===== src/rtl/unidade_pc.sv =====
// Program-counter sequencer for the control unit: selects the next PC from flow-control decode
// and enforces the OS preemption quantum by forcing a jump to the OS vector.
//
// state  | meaning
// EXEC   | fetching one instruction per cycle, quantum counting
// ESPERA | halted on status, waits for a new confirma rising edge
module unidade_pc #(
    parameter int PC_W      = 10,
    parameter int QUANTUM   = 64,
    parameter int OS_VECTOR = 0
) (
    input  logic            clock,
    input  logic            reset,
    input  logic            desvio,
    input  logic            jump_reg,
    input  logic            branch,
    input  logic            branch_tipo,
    input  logic            ula_zero,
    input  logic            status,
    input  logic            confirma,
    input  logic            muda_processo,
    input  logic [PC_W-1:0] imediato,
    input  logic [PC_W-1:0] reg_alvo,
    input  logic [PC_W-1:0] ctx_pc,
    input  logic            preempt_en,
    output logic [PC_W-1:0] pc,
    output logic [PC_W-1:0] pc_link,
    output logic [PC_W-1:0] pc_salvo,
    output logic            preempcao,
    output logic            parado
);

    localparam int CNT_W = $clog2(QUANTUM);
    localparam logic [CNT_W-1:0] CNT_LAST = CNT_W'(QUANTUM - 1);
    localparam logic [PC_W-1:0]  OS_PC    = PC_W'(OS_VECTOR);

    typedef enum logic {
        EXEC   = 1'b0,
        ESPERA = 1'b1
    } state_t;

    state_t            state_q;
    logic [PC_W-1:0]   pc_q;
    logic [PC_W-1:0]   salvo_q;
    logic [CNT_W-1:0]  cnt_q;
    logic              conf_q;
    logic              pre_q;
    logic              parado_q;

    logic [PC_W-1:0]   pc_inc;
    logic [PC_W-1:0]   pc_nominal_d;
    logic              branch_ok;
    logic              expira;
    logic              conf_rise;

    assign pc_inc    = pc_q + PC_W'(1);
    assign branch_ok = branch & (branch_tipo ? ~ula_zero : ula_zero);
    assign expira    = preempt_en & (cnt_q == CNT_LAST);
    assign conf_rise = confirma & ~conf_q;

    // Where the program would have gone had no preemption happened; this is the resume PC.
    always_comb begin
        pc_nominal_d = pc_inc;
        if (desvio && jump_reg) begin
            pc_nominal_d = reg_alvo;
        end else if (desvio) begin
            pc_nominal_d = imediato;
        end else if (branch_ok) begin
            pc_nominal_d = imediato;
        end
    end

    always_ff @(posedge clock or negedge reset) begin
        if (!reset) begin
            state_q  <= EXEC;
            pc_q     <= '0;
            salvo_q  <= '0;
            cnt_q    <= '0;
            conf_q   <= 1'b0;
            pre_q    <= 1'b0;
            parado_q <= 1'b0;
        end else begin
            conf_q <= confirma;
            pre_q  <= 1'b0;
            case (state_q)
                EXEC: begin
                    if (status) begin
                        state_q  <= ESPERA;
                        parado_q <= 1'b1;
                        if (!preempt_en) cnt_q <= '0;
                    end else if (muda_processo) begin
                        pc_q  <= ctx_pc;
                        cnt_q <= '0;
                    end else if (expira) begin
                        salvo_q <= pc_nominal_d;
                        pc_q    <= OS_PC;
                        pre_q   <= 1'b1;
                        cnt_q   <= '0;
                    end else begin
                        pc_q  <= pc_nominal_d;
                        cnt_q <= preempt_en ? cnt_q + CNT_W'(1) : '0;
                    end
                end
                ESPERA: begin
                    if (!preempt_en) cnt_q <= '0;
                    if (conf_rise) begin
                        pc_q     <= pc_inc;
                        state_q  <= EXEC;
                        parado_q <= 1'b0;
                    end
                end
                default: begin
                    state_q  <= EXEC;
                    parado_q <= 1'b0;
                end
            endcase
        end
    end

    assign pc        = pc_q;
    assign pc_link   = pc_inc;
    assign pc_salvo  = salvo_q;
    assign preempcao = pre_q;
    assign parado    = parado_q;

endmodule


===== config.mk =====
export PLATFORM = asap7
export DESIGN_NAME = unidade_pc
export DESIGN_NICKNAME = d
export VERILOG_FILES = /design/src/rtl/unidade_pc.sv
export SDC_FILE = /design/constraint.sdc
export NUM_CORES = 1
export LEC_CHECK = 0
export BUFFER_PORTS_ARGS = -buffer_cell BUFx4_ASAP7_75t_R
export CAP_MARGIN = 10
export CORE_ASPECT_RATIO = 1.1
export CORE_UTILIZATION = 53
export CORNER = TC
export CTS_BUF_LIST = BUFx16f_ASAP7_75t_R
export CTS_CLUSTER_SIZE = 12
export DETAILED_ROUTE_END_ITERATION = 7
export PLACE_DENSITY = 0.94
export SLEW_MARGIN = 30
export SYNTH_ARGS = -nofsm -noshare
export SYNTH_HDL_FRONTEND = slang
export SYNTH_SLANG_ARGS = --single-unit
export TNS_END_PERCENT = 20

===== constraint.sdc =====
# times in ps, capacitances in fF
create_clock -name clock -period 383 [get_ports clock]
set_clock_uncertainty 20 [all_clocks]
set_input_delay 95.75 -clock clock [delete_from_list [all_inputs] [get_ports clock]]
set_output_delay 95.75 -clock clock [all_outputs]
set_load 3 [all_outputs]

==> results of run 1 <==
-- power by group through the flow --
stage	combinational [mW]	clock (mW)	sequential [mW]
final	0.248	0.131	0.107
after detailed placement	0.231	0	0.109
after floorplan	0.146	0	0.109
after global routing	0.255	0.135	0.108
after global placement	0.230	0	0.109
after CTS	0.243	0.130	0.107
-- final cells by class --
type                       instances  share of cell area [%]
multi-input combinational        164                    39.8
inverter                          36                    3.65
sequential                        30                    26.1
clock inverter                     2                   0.201
timing repair buffer              85                    19.6
clock buffer                       5                    3.69
tie                               30                    3.02
tap                               58                    3.89
-- kinds of logic (layout without fill, tap and decap cells) --
group,after synthesis,after routing,share of synthesized area (%)
flip-flops,30,30,36.3
AO/OA/AOI/OAI,88,88,31.1
XOR/XNOR,7,7,3.68
buffers and inverters,48,128,8.24
AND/OR/NAND/NOR,69,69,20.5
other,1,30,0.140
-- Yosys cell counts, drive strengths merged --
cell type and count:
AO21 36, INV 36, DFFASRHQN 30, AND3 13, OA21 13, AND2 12, BUF 12, OR3 12
NAND2 10, OA211 9, AO221 8, OR2 6, AOI21 5, XNOR2 5, AND4 4, AO32 4
NOR2 4, OAI21 4, AO22 3, OR4 3, OR5 3, AO211 2, OAI22 2, XOR2 2
AND5 1, NAND3 1, OA22 1, OA31 1, TIEHI 1
-- worst register-to-register path: cells and delay by family (launching register included) --
kind | cells | stage delay (ps)
AND/OR/NAND/NOR | 3 | 174
AO/OA/AOI/OAI | 1 | 30
flip-flops | 1 | 76
buffers and inverters | 1 | 32
-- flip-flops by register name (all words and copies together), names as in the netlist --
signal / cells
state_q: 1
cnt_q: 6
pc_salvo: 10
conf_q: 1
preempcao: 1
pc: 10
parado: 1
-- final timing paths --
check                                    to  cells after the start  startpoint
max in group asynchronous            parado                      1       reset
min in group asynchronous       pc_salvo[5]                      1       reset
worst max register to register  pc_salvo[2]                      5    cnt_q[2]
worst min-delay path                 parado                      1      parado
worst min register to register       parado                      1      parado
worst max-delay path             pc_link[7]                      4       pc[1]
-- metal layers --
metal	wire length [µm]	part of all wire (%)	vias up	GRT usage, %
M1	-	-	1045	-
M2	234	27	1509	21.7
M3	449	52	328	25.1
M4	119	14	67	2.90
M5	54	6.3	0	4.69
M6	0	0	0	0
M7	0	0	-	0
-- repair_timing --
| item | 4_1_cts | 5_1_grt |
|---|---|---|
| pin swaps | 5 | 4 |
| endpoints found under the setup margin | 4 | 3 |
| gates resized for setup | 1 | 2 |
| setup buffers | 5 | 1 |
| gates cloned | 0 | 0 |
-- through the flow --
step | std cells | instance area, µm² | hold slack (ps) | utilization, %
2_1_floorplan | 272 | 32.6 | 35.8 | -
3_3_place_gp | 397 | 41.2 | 38.9 | 72.3
3_5_place_dp | 397 | 41.2 | 38.3 | 72.3
4_1_cts | 409 | 43.4 | 38.7 | 76.0
5_1_grt | 410 | 43.5 | 40.9 | 76.2
6_report | 410 | 43.5 | 39.2 | 76.2
==> metrics, run 1 <==
status finished, final reports clean; Overall Global Routing Usage between 10% and 20%; crit-path leading delay family simple AND/OR/NAND/NOR gates; pre-CTS worst setup slack 27.4 ps; dpl hpwl 598 µm; global-route wire length before repair 1.31 mm; Worst Setup Path Type reg -> out; Synth area leaders DFFASRHQNx1 (36%), AO21x1 (10%), INVx1 (4.9%), OA21x2 (4.2%), AO221x1 (3.7%); DR DRC count 0; Pleak 36.6 nW; slew of the pin with the lowest slew margin 116 ps; largest net degree at the start of global routing 31; largest area contributor in the netlist DFFASRHQNx1; CTS tree done; Routability Congestion 0.568; RSZ-0062 raised after global routing false; Clk pwr share 27.0%; clk buf depth 2; share of layout cells above drive strength 1 40.9%; Net Sw Frac approximately 36%; Internal 312 µW; Final Cycle Share 99.1%; Syn Area/Cell 0.129 µm²; Slew Viols, Final 0; Initial Util 54.9%; final setup TNS 0 ps; Die Wd 9.33 µm; sequential share of power 22.0%; H-tree Lvls 2; Tmin final roughly 380 ps; nature of the critical path endpoint output pin; total net switching power 175 µW; die height 10.1 µm; worst-path fanout max 3; Synth warnings 1; Via Count 2949; layout filler cell count 260; PwrDens between 10000 and 15000 nW/µm²; max_slew headroom 63.7%; WP buf/inv 1; worst path cell trace OR5x1, OR3x2, XNOR2x1, BUFx4; Cell Area, Synth 31.3 µm²; Layout area overhead 39.0%; final hold viol count 0; Gate Count Post-Synth 243; cts hold-fix bufs 0; #FFs+latches synth 30; sequential cell area fraction in the yosys report 36.3%; Yosys cell types 37; most common cell after layout, fill and taps aside BUFx4; Max stage delay on crit path 64 ps; grt ovf 0; initial DRC count 67; row count 29; Nets roughly 390; Worst Hold Class reg -> reg; fmax 2630 MHz; Worst-path clk slew 9 ps; Clk Latency, worst-skew pair between 30 and 40 ps; ant diodes 0; peak supply drop 3.81 mV; Comb pwr share between 50% and 60%; DR vias/cell 7.19; final antenna-violating net count 0; Max-cap violations 0; WL/cell 2.09 µm; Port Buffers between 70 and 80; CP startpoint kind flip-flop; number of CTS-inserted buffers 5; setup slack, reg-to-reg 32 ps; Reg area approximately 11 µm²; CP arrival 264 ps; most frequent cells in the layout BUFx4 (70), INVx1 (37), AO21x1 (36); CTS root buf BUFx16f; footprint of the multi-input gates about 17 µm²; Routed WL 857 µm; io pins 73; vias in the first global route 2807; DR pass1 iterations 4; clock tree sinks 30; Worst Path Required roughly 270 ps; Die ar. 93.9 µm²; top-area cell type share of the netlist area 36.3%; Setup WS post-layout approximately 3.3 ps; Critical-path top delay cell DFFASRHQNx1; Core Area 57.1 µm²; final setup vio count 0; Design Power between 400 and 500 µW
Note: power is estimated with default switching activity, not from simulation.
==> inputs of run 2 (changes only) <==
--- a/config.mk
+++ b/config.mk
@@ -13,9 +13,10 @@
 export CTS_BUF_LIST = BUFx16f_ASAP7_75t_R
 export CTS_CLUSTER_SIZE = 12
 export DETAILED_ROUTE_END_ITERATION = 7
+export GPL_TIMING_DRIVEN = 0
 export PLACE_DENSITY = 0.94
 export SLEW_MARGIN = 30
 export SYNTH_ARGS = -nofsm -noshare
 export SYNTH_HDL_FRONTEND = slang
 export SYNTH_SLANG_ARGS = --single-unit
-export TNS_END_PERCENT = 20
+export TNS_END_PERCENT = 30
==> constraint.sdc (replaced) <==
# times in ps, capacitances in fF
create_clock -name clock -period 410 [get_ports clock]
set_clock_uncertainty 20 [all_clocks]
set_input_delay 102.5 -clock clock [delete_from_list [all_inputs] [get_ports clock]]
set_output_delay 102.5 -clock clock [all_outputs]
set_load 3 [all_outputs]
==> metrics, run 2 (synthesis results as in run 1) <==
status finished, final reports clean; final setup vio count 0 (unchanged); Pleak 36.9 nW (+0.78%); Layout area overhead 39.7%; CP startpoint pc[0]; hold_ws 38.4 ps (-0.853 ps); Comb pwr share 49.7% (-1.3 points); post-CTS resize count 0 (-1); worst path cell trace BUFx6f, OR4x2, OR3x1, XNOR2x2, BUFx4; die height 10.1 µm (unchanged); Net Sw Frac 35.4% (-0.58 points); CP arrival 286 ps (+22 ps); final setup TNS 0 ps (unchanged); initial DRC count 44 (-34%); share of layout cells above drive strength 1 41.6% (+0.66 points); Critical-path top delay cell DFFASRHQNx1; Tmin final between 400 and 500 ps; Worst Hold Class reg -> reg; Routability Congestion 0.544 (-4.3%); DR vias/cell 7.03 (-2.3%); Clk Latency, worst-skew pair 40 ps (about the same); grt ovf 0 (unchanged); io pins 73 (unchanged); final hold viol count 0 (unchanged); ant diodes 0 (unchanged); Worst path depth 5 (+1); Overall Global Routing Usage 10.5% (-0.68 points); Nets 397 (+1.0%); Slew Viols, Final 0 (unchanged); sequential share of power 23.1% (+1.1 points); DR pass1 iterations 4 (unchanged); number of CTS-inserted buffers 5 (unchanged); clock tree sinks 30 (unchanged); CTS root buf BUFx16f; peak supply drop 3.13 mV (-18%); Core Area 57.1 µm² (unchanged); clk buf depth 2 (unchanged); most common cell after layout, fill and taps aside BUFx4; row count 29 (unchanged); nature of the critical path endpoint output pin; total net switching power 157 µW (-10%); Worst-path clk slew 9 ps (about the same); most frequent cells in the layout BUFx4 (71), INVx1 (37), AO21x1 (36); max_slew headroom 74.8% (+11 points); Die ar. 93.9 µm² (unchanged); RSZ-0062 raised after global routing true; cts hold-fix bufs 0 (unchanged); Routed WL 798 µm (-6.9%); Worst Path Required 288 ps (+20 ps); WP buf/inv 2 (+1); H-tree Lvls 2 (unchanged); CTS tree done; worst-path fanout max 6 (+3); R2R depth 6 (+1); fmax between 2000 and 2500 MHz; Critical Path End pc_link[9]; Clk pwr share 27.2% (+0.2 points); reg2reg start cnt_q[2]; Internal 287 µW (-7.9%); Die Wd 9.33 µm (unchanged); crit-path leading delay family simple AND/OR/NAND/NOR gates; Port Buffers 71 (-1.4%); Final Cycle Share 99.6%; Initial Util 54.9% (unchanged); Worst Setup Path Type reg -> out; Max-cap violations 0 (unchanged); CP startpoint kind flip-flop; DR DRC count 0 (unchanged); Via Count 2910 (-1.3%); dpl hpwl 600 µm (+0.28%); slew of the pin with the lowest slew margin 80.8 ps (-35.4 ps); PwrDens 10200 nW/µm² (-9.2%); Max stage delay on crit path 63 ps (about the same); final antenna-violating net count 0 (unchanged); setup slack, reg-to-reg 67 ps (+35 ps); WL/cell 1.93 µm (-7.8%); reg2reg end pc_salvo[5]; global-route wire length before repair 1.24 mm (-5.1%); vias in the first global route 2725 (-2.9%); Util after Layout 76.6% (+0.38 points); largest net degree at the start of global routing 31 (unchanged)
-- run 2: worst min path at each step --
| stage | start | to | slack [ps] | depth (start not counted) |
|---|---|---|---|---|
| 3_5_place_dp | parado | parado | 39 | 1 |
| 6_report | parado | parado | 38 | 1 |
| 5_1_grt | parado | parado | 41 | 1 |
| 2_1_floorplan | parado | parado | 36 | 1 |
| 4_1_cts | parado | parado | 39 | 1 |
| 3_3_place_gp | parado | parado | 39 | 1 |
-- run 2: metal layers --
metal  vias up  global-route usage (%)  routed length [µm]
M3         279                    23.1                 409
M4          53                    2.56                 103
M1        1053                       -                   -
M7           -                       0                   0
M2        1525                    21.3                 242
M5           0                    4.05                  42
M6           0                       0                   0
-- run 2: area by class of cell --
| class | instances | area [µm²] |
|---|---|---|
| Tap cell | 58 | 1.69 |
| Buffer | 12 | 0.991 |
| Clock inverter | 2 | 0.0875 |
| Clock buffer | 5 | 1.60 |
| Fill cell | 276 | 13.3 |
| Sequential cell | 30 | 11.4 |
| Inverter | 36 | 1.59 |
| Tie cell | 30 | 1.31 |
| Multi-Input combinational cell | 164 | 17.3 |
| Timing Repair Buffer | 77 | 7.77 |
-- run 2: timing repair --
item | in CTS | in global routing
setup buffers | 2 | 4
endpoints found under the setup margin | 1 | 2
pin swaps | 1 | 2
-- run 2: power by group through the flow --
stage / clock network, mW / registers (mW) / logic (mW)
finish: 0.121 / 0.103 / 0.221
global route: 0.125 / 0.103 / 0.228
CTS: 0.122 / 0.102 / 0.216
detailed placement: 0 / 0.103 / 0.213
global placement: 0 / 0.103 / 0.211
floorplan: 0 / 0.102 / 0.137
-- run 2: per-stage QoR --
| stage | power (mW) | worst slack (ps) | std cells | cell area (µm²) |
|---|---|---|---|---|
| finish | 0.444 | 1.64 | 414 | 43.7 |
| global route | 0.456 | 0.164 | 414 | 43.7 |
| CTS | 0.439 | 3.48 | 410 | 43.4 |
| detailed placement | 0.316 | 31.4 | 401 | 41.5 |
| global placement | 0.314 | 32.8 | 401 | 41.5 |
| floorplan | 0.239 | 50.9 | 272 | 32.6 |
==> inputs of run 3 (changes only) <==
--- a/config.mk
+++ b/config.mk
@@ -8,13 +8,15 @@
 export BUFFER_PORTS_ARGS = -buffer_cell BUFx4_ASAP7_75t_R
 export CAP_MARGIN = 10
 export CORE_ASPECT_RATIO = 1.1
+export CORE_MARGIN = 1
 export CORE_UTILIZATION = 53
 export CORNER = TC
 export CTS_BUF_LIST = BUFx16f_ASAP7_75t_R
 export CTS_CLUSTER_SIZE = 12
 export DETAILED_ROUTE_END_ITERATION = 7
 export GPL_TIMING_DRIVEN = 0
-export PLACE_DENSITY = 0.94
+export PLACE_DENSITY = 0.92
+export RECOVER_POWER = 50
 export SLEW_MARGIN = 30
 export SYNTH_ARGS = -nofsm -noshare
 export SYNTH_HDL_FRONTEND = slang
==> metrics, run 3 (synthesis results as in run 1) <==
status finished, final reports clean; CP startpoint kind flip-flop; Clk Latency, worst-skew pair 40 ps (about the same); global-route wire length before repair 1.26 mm (+0.88%); hold_ws 38.8 ps (+0.469 ps); reg2reg start cnt_q[2]; ant diodes 0 (unchanged); CP startpoint pc[0]; WL/cell 1.92 µm (-0.13%); Overall Global Routing Usage 10.5% (+0.032 points); Pleak 36.5 nW (-1.0%); Core Area 57.1 µm² (unchanged); most common cell after layout, fill and taps aside BUFx4; vias in the first global route 2685 (-1.5%); CTS root buf BUFx16f; PwrDens 10200 nW/µm² (+0.77%); Layout area overhead 39.2%; Nets 395 (-0.50%); reg2reg end pc_salvo[7]; share of layout cells above drive strength 1 41.7% (+0.12 points); most frequent cells in the layout BUFx4 (70), INVx1 (36), AO21x1 (36); final setup vio count 0 (unchanged); Worst Hold Class reg -> reg; Worst Path Required 288 ps (about the same); max_slew headroom 57.5% (-17 points); fmax 2480 MHz (+1.5%); Critical-path top delay cell DFFASRHQNx1; DR DRC count 0 (unchanged); Worst-path clk slew 10 ps (about the same); io pins 73 (unchanged); Port Buffers 71 (unchanged); setup slack, reg-to-reg 66 ps (about the same); Max stage delay on crit path 63 ps (about the same); worst-path fanout max 3 (-3); pre-CTS worst setup slack 30.6 ps (-0.741 ps); Via Count 2846 (-2.2%); Worst Setup Path Type reg -> out; final hold viol count 0 (unchanged); Die Wd 9.33 µm (unchanged); row count 29 (unchanged); Initial Util 54.9% (unchanged); Die ar. 93.9 µm² (unchanged); R2R depth 6 (unchanged); CP arrival 280 ps (-6 ps); Tmin final 402 ps (-5.93 ps); Setup WS post-layout 7.57 ps (+5.93 ps); clock tree sinks 30 (unchanged); DR vias/cell 6.89 (-2.0%); Final Cycle Share 98.2% (-1.4 points); final setup TNS 0 ps (unchanged); footprint of the multi-input gates 17.3 µm² (unchanged); largest net degree at the start of global routing 31 (unchanged); nature of the critical path endpoint output pin; Routed WL 795 µm (-0.38%); Slew Viols, Final 0 (unchanged); Post-Place Cells 401 (unchanged); peak supply drop 3.38 mV (+8.1%); layout filler cell count 299 (+8.3%); number of CTS-inserted buffers 5 (unchanged); Routability Congestion 0.558 (+2.6%); slew of the pin with the lowest slew margin 136 ps (+55.4 ps); clk buf depth 2 (unchanged); worst hold start parado; worst path cell trace BUFx6f, OR5x1, OR3x2, XNOR2x1, BUFx4; dpl hpwl 611 µm (+1.8%); grt ovf 0 (unchanged); post-route insts no fill 413 (-0.24%); initial DRC count 56 (+27%); Reg area 11.4 µm² (unchanged); H-tree Lvls 2 (unchanged); DR pass1 iterations 4 (unchanged); die height 10.1 µm (unchanged); worst hold path depth 1 (unchanged); RSZ-0062 raised after global routing false; final antenna-violating net count 0 (unchanged); Max-cap violations 0 (unchanged); Worst Hold Path EP parado; CTS tree done
-- run 3: worst max-delay path: cells and delay by family (launching register included) --
family	cells	cell delay [ps]
flops	1	63
xor+xnor	1	26
simple gates	2	96
buf+inv	2	55
-- run 3: layout make-up --
cell class	count	share of cell area (%)
multi-input cells	164	39.7
flip-flops and latches	30	26.1
repair buffers	75	17.4
well taps	58	3.88
clock buffers	5	3.68
inverters	36	3.64
tie cells	30	3.01
plain buffers	12	2.27
clock inverters	3	0.368
-- run 3: how the worst max path moves through the flow --
| stage | end | slack, ps | depth (start not counted) |
|---|---|---|---|
| finish | pc_link[7] | 8 | 5 |
| global route | pc_link[9] | 3 | 4 |
| CTS | pc_link[7] | 5 | 5 |
| detailed placement | pc_link[7] | 31 | 5 |
| global placement | pc_link[7] | 34 | 5 |
| floorplan | pc_link[7] | 51 | 4 |
-- run 3: report_power, final --
part / switching [mW] / internal, mW / total, mW / leakage [nW]
sequential: 0.0161 / 0.0863 / 0.102 / 5.00
combinational: 0.105 / 0.115 / 0.220 / 28.8
clock: 0.0386 / 0.0855 / 0.124 / 2.69
-- run 3: repair_timing --
item / in CTS / in global routing
hold buffers: 0 / 0
resized for setup: 0 / 0
endpoints found under the setup margin: 1 / 2
setup buffers: 3 / 1
pin swaps: 1 / 0
cloned: 0 / 0
-- run 3: stage by stage --
stage          cell area (µm²)  power, mW  util (%)
6_report                  43.6      0.446      76.4
5_1_grt                   43.6      0.458      76.4
3_5_place_dp              41.5      0.317      72.7
4_1_cts                   43.6      0.445      76.3
2_1_floorplan             32.6      0.239         -
3_3_place_gp              41.5      0.314      72.7
-- run 3: layer usage --
metal	part of all wire (%)	wire (µm)	vias to the layer above	track usage [%]
M1	-	-	1049	-
M2	31	250	1479	21.9
M3	51	402	266	22.8
M4	12	96	52	2.51
M5	5.7	45	0	4.05
M6	0	0	0	0
M7	0	0	-	0
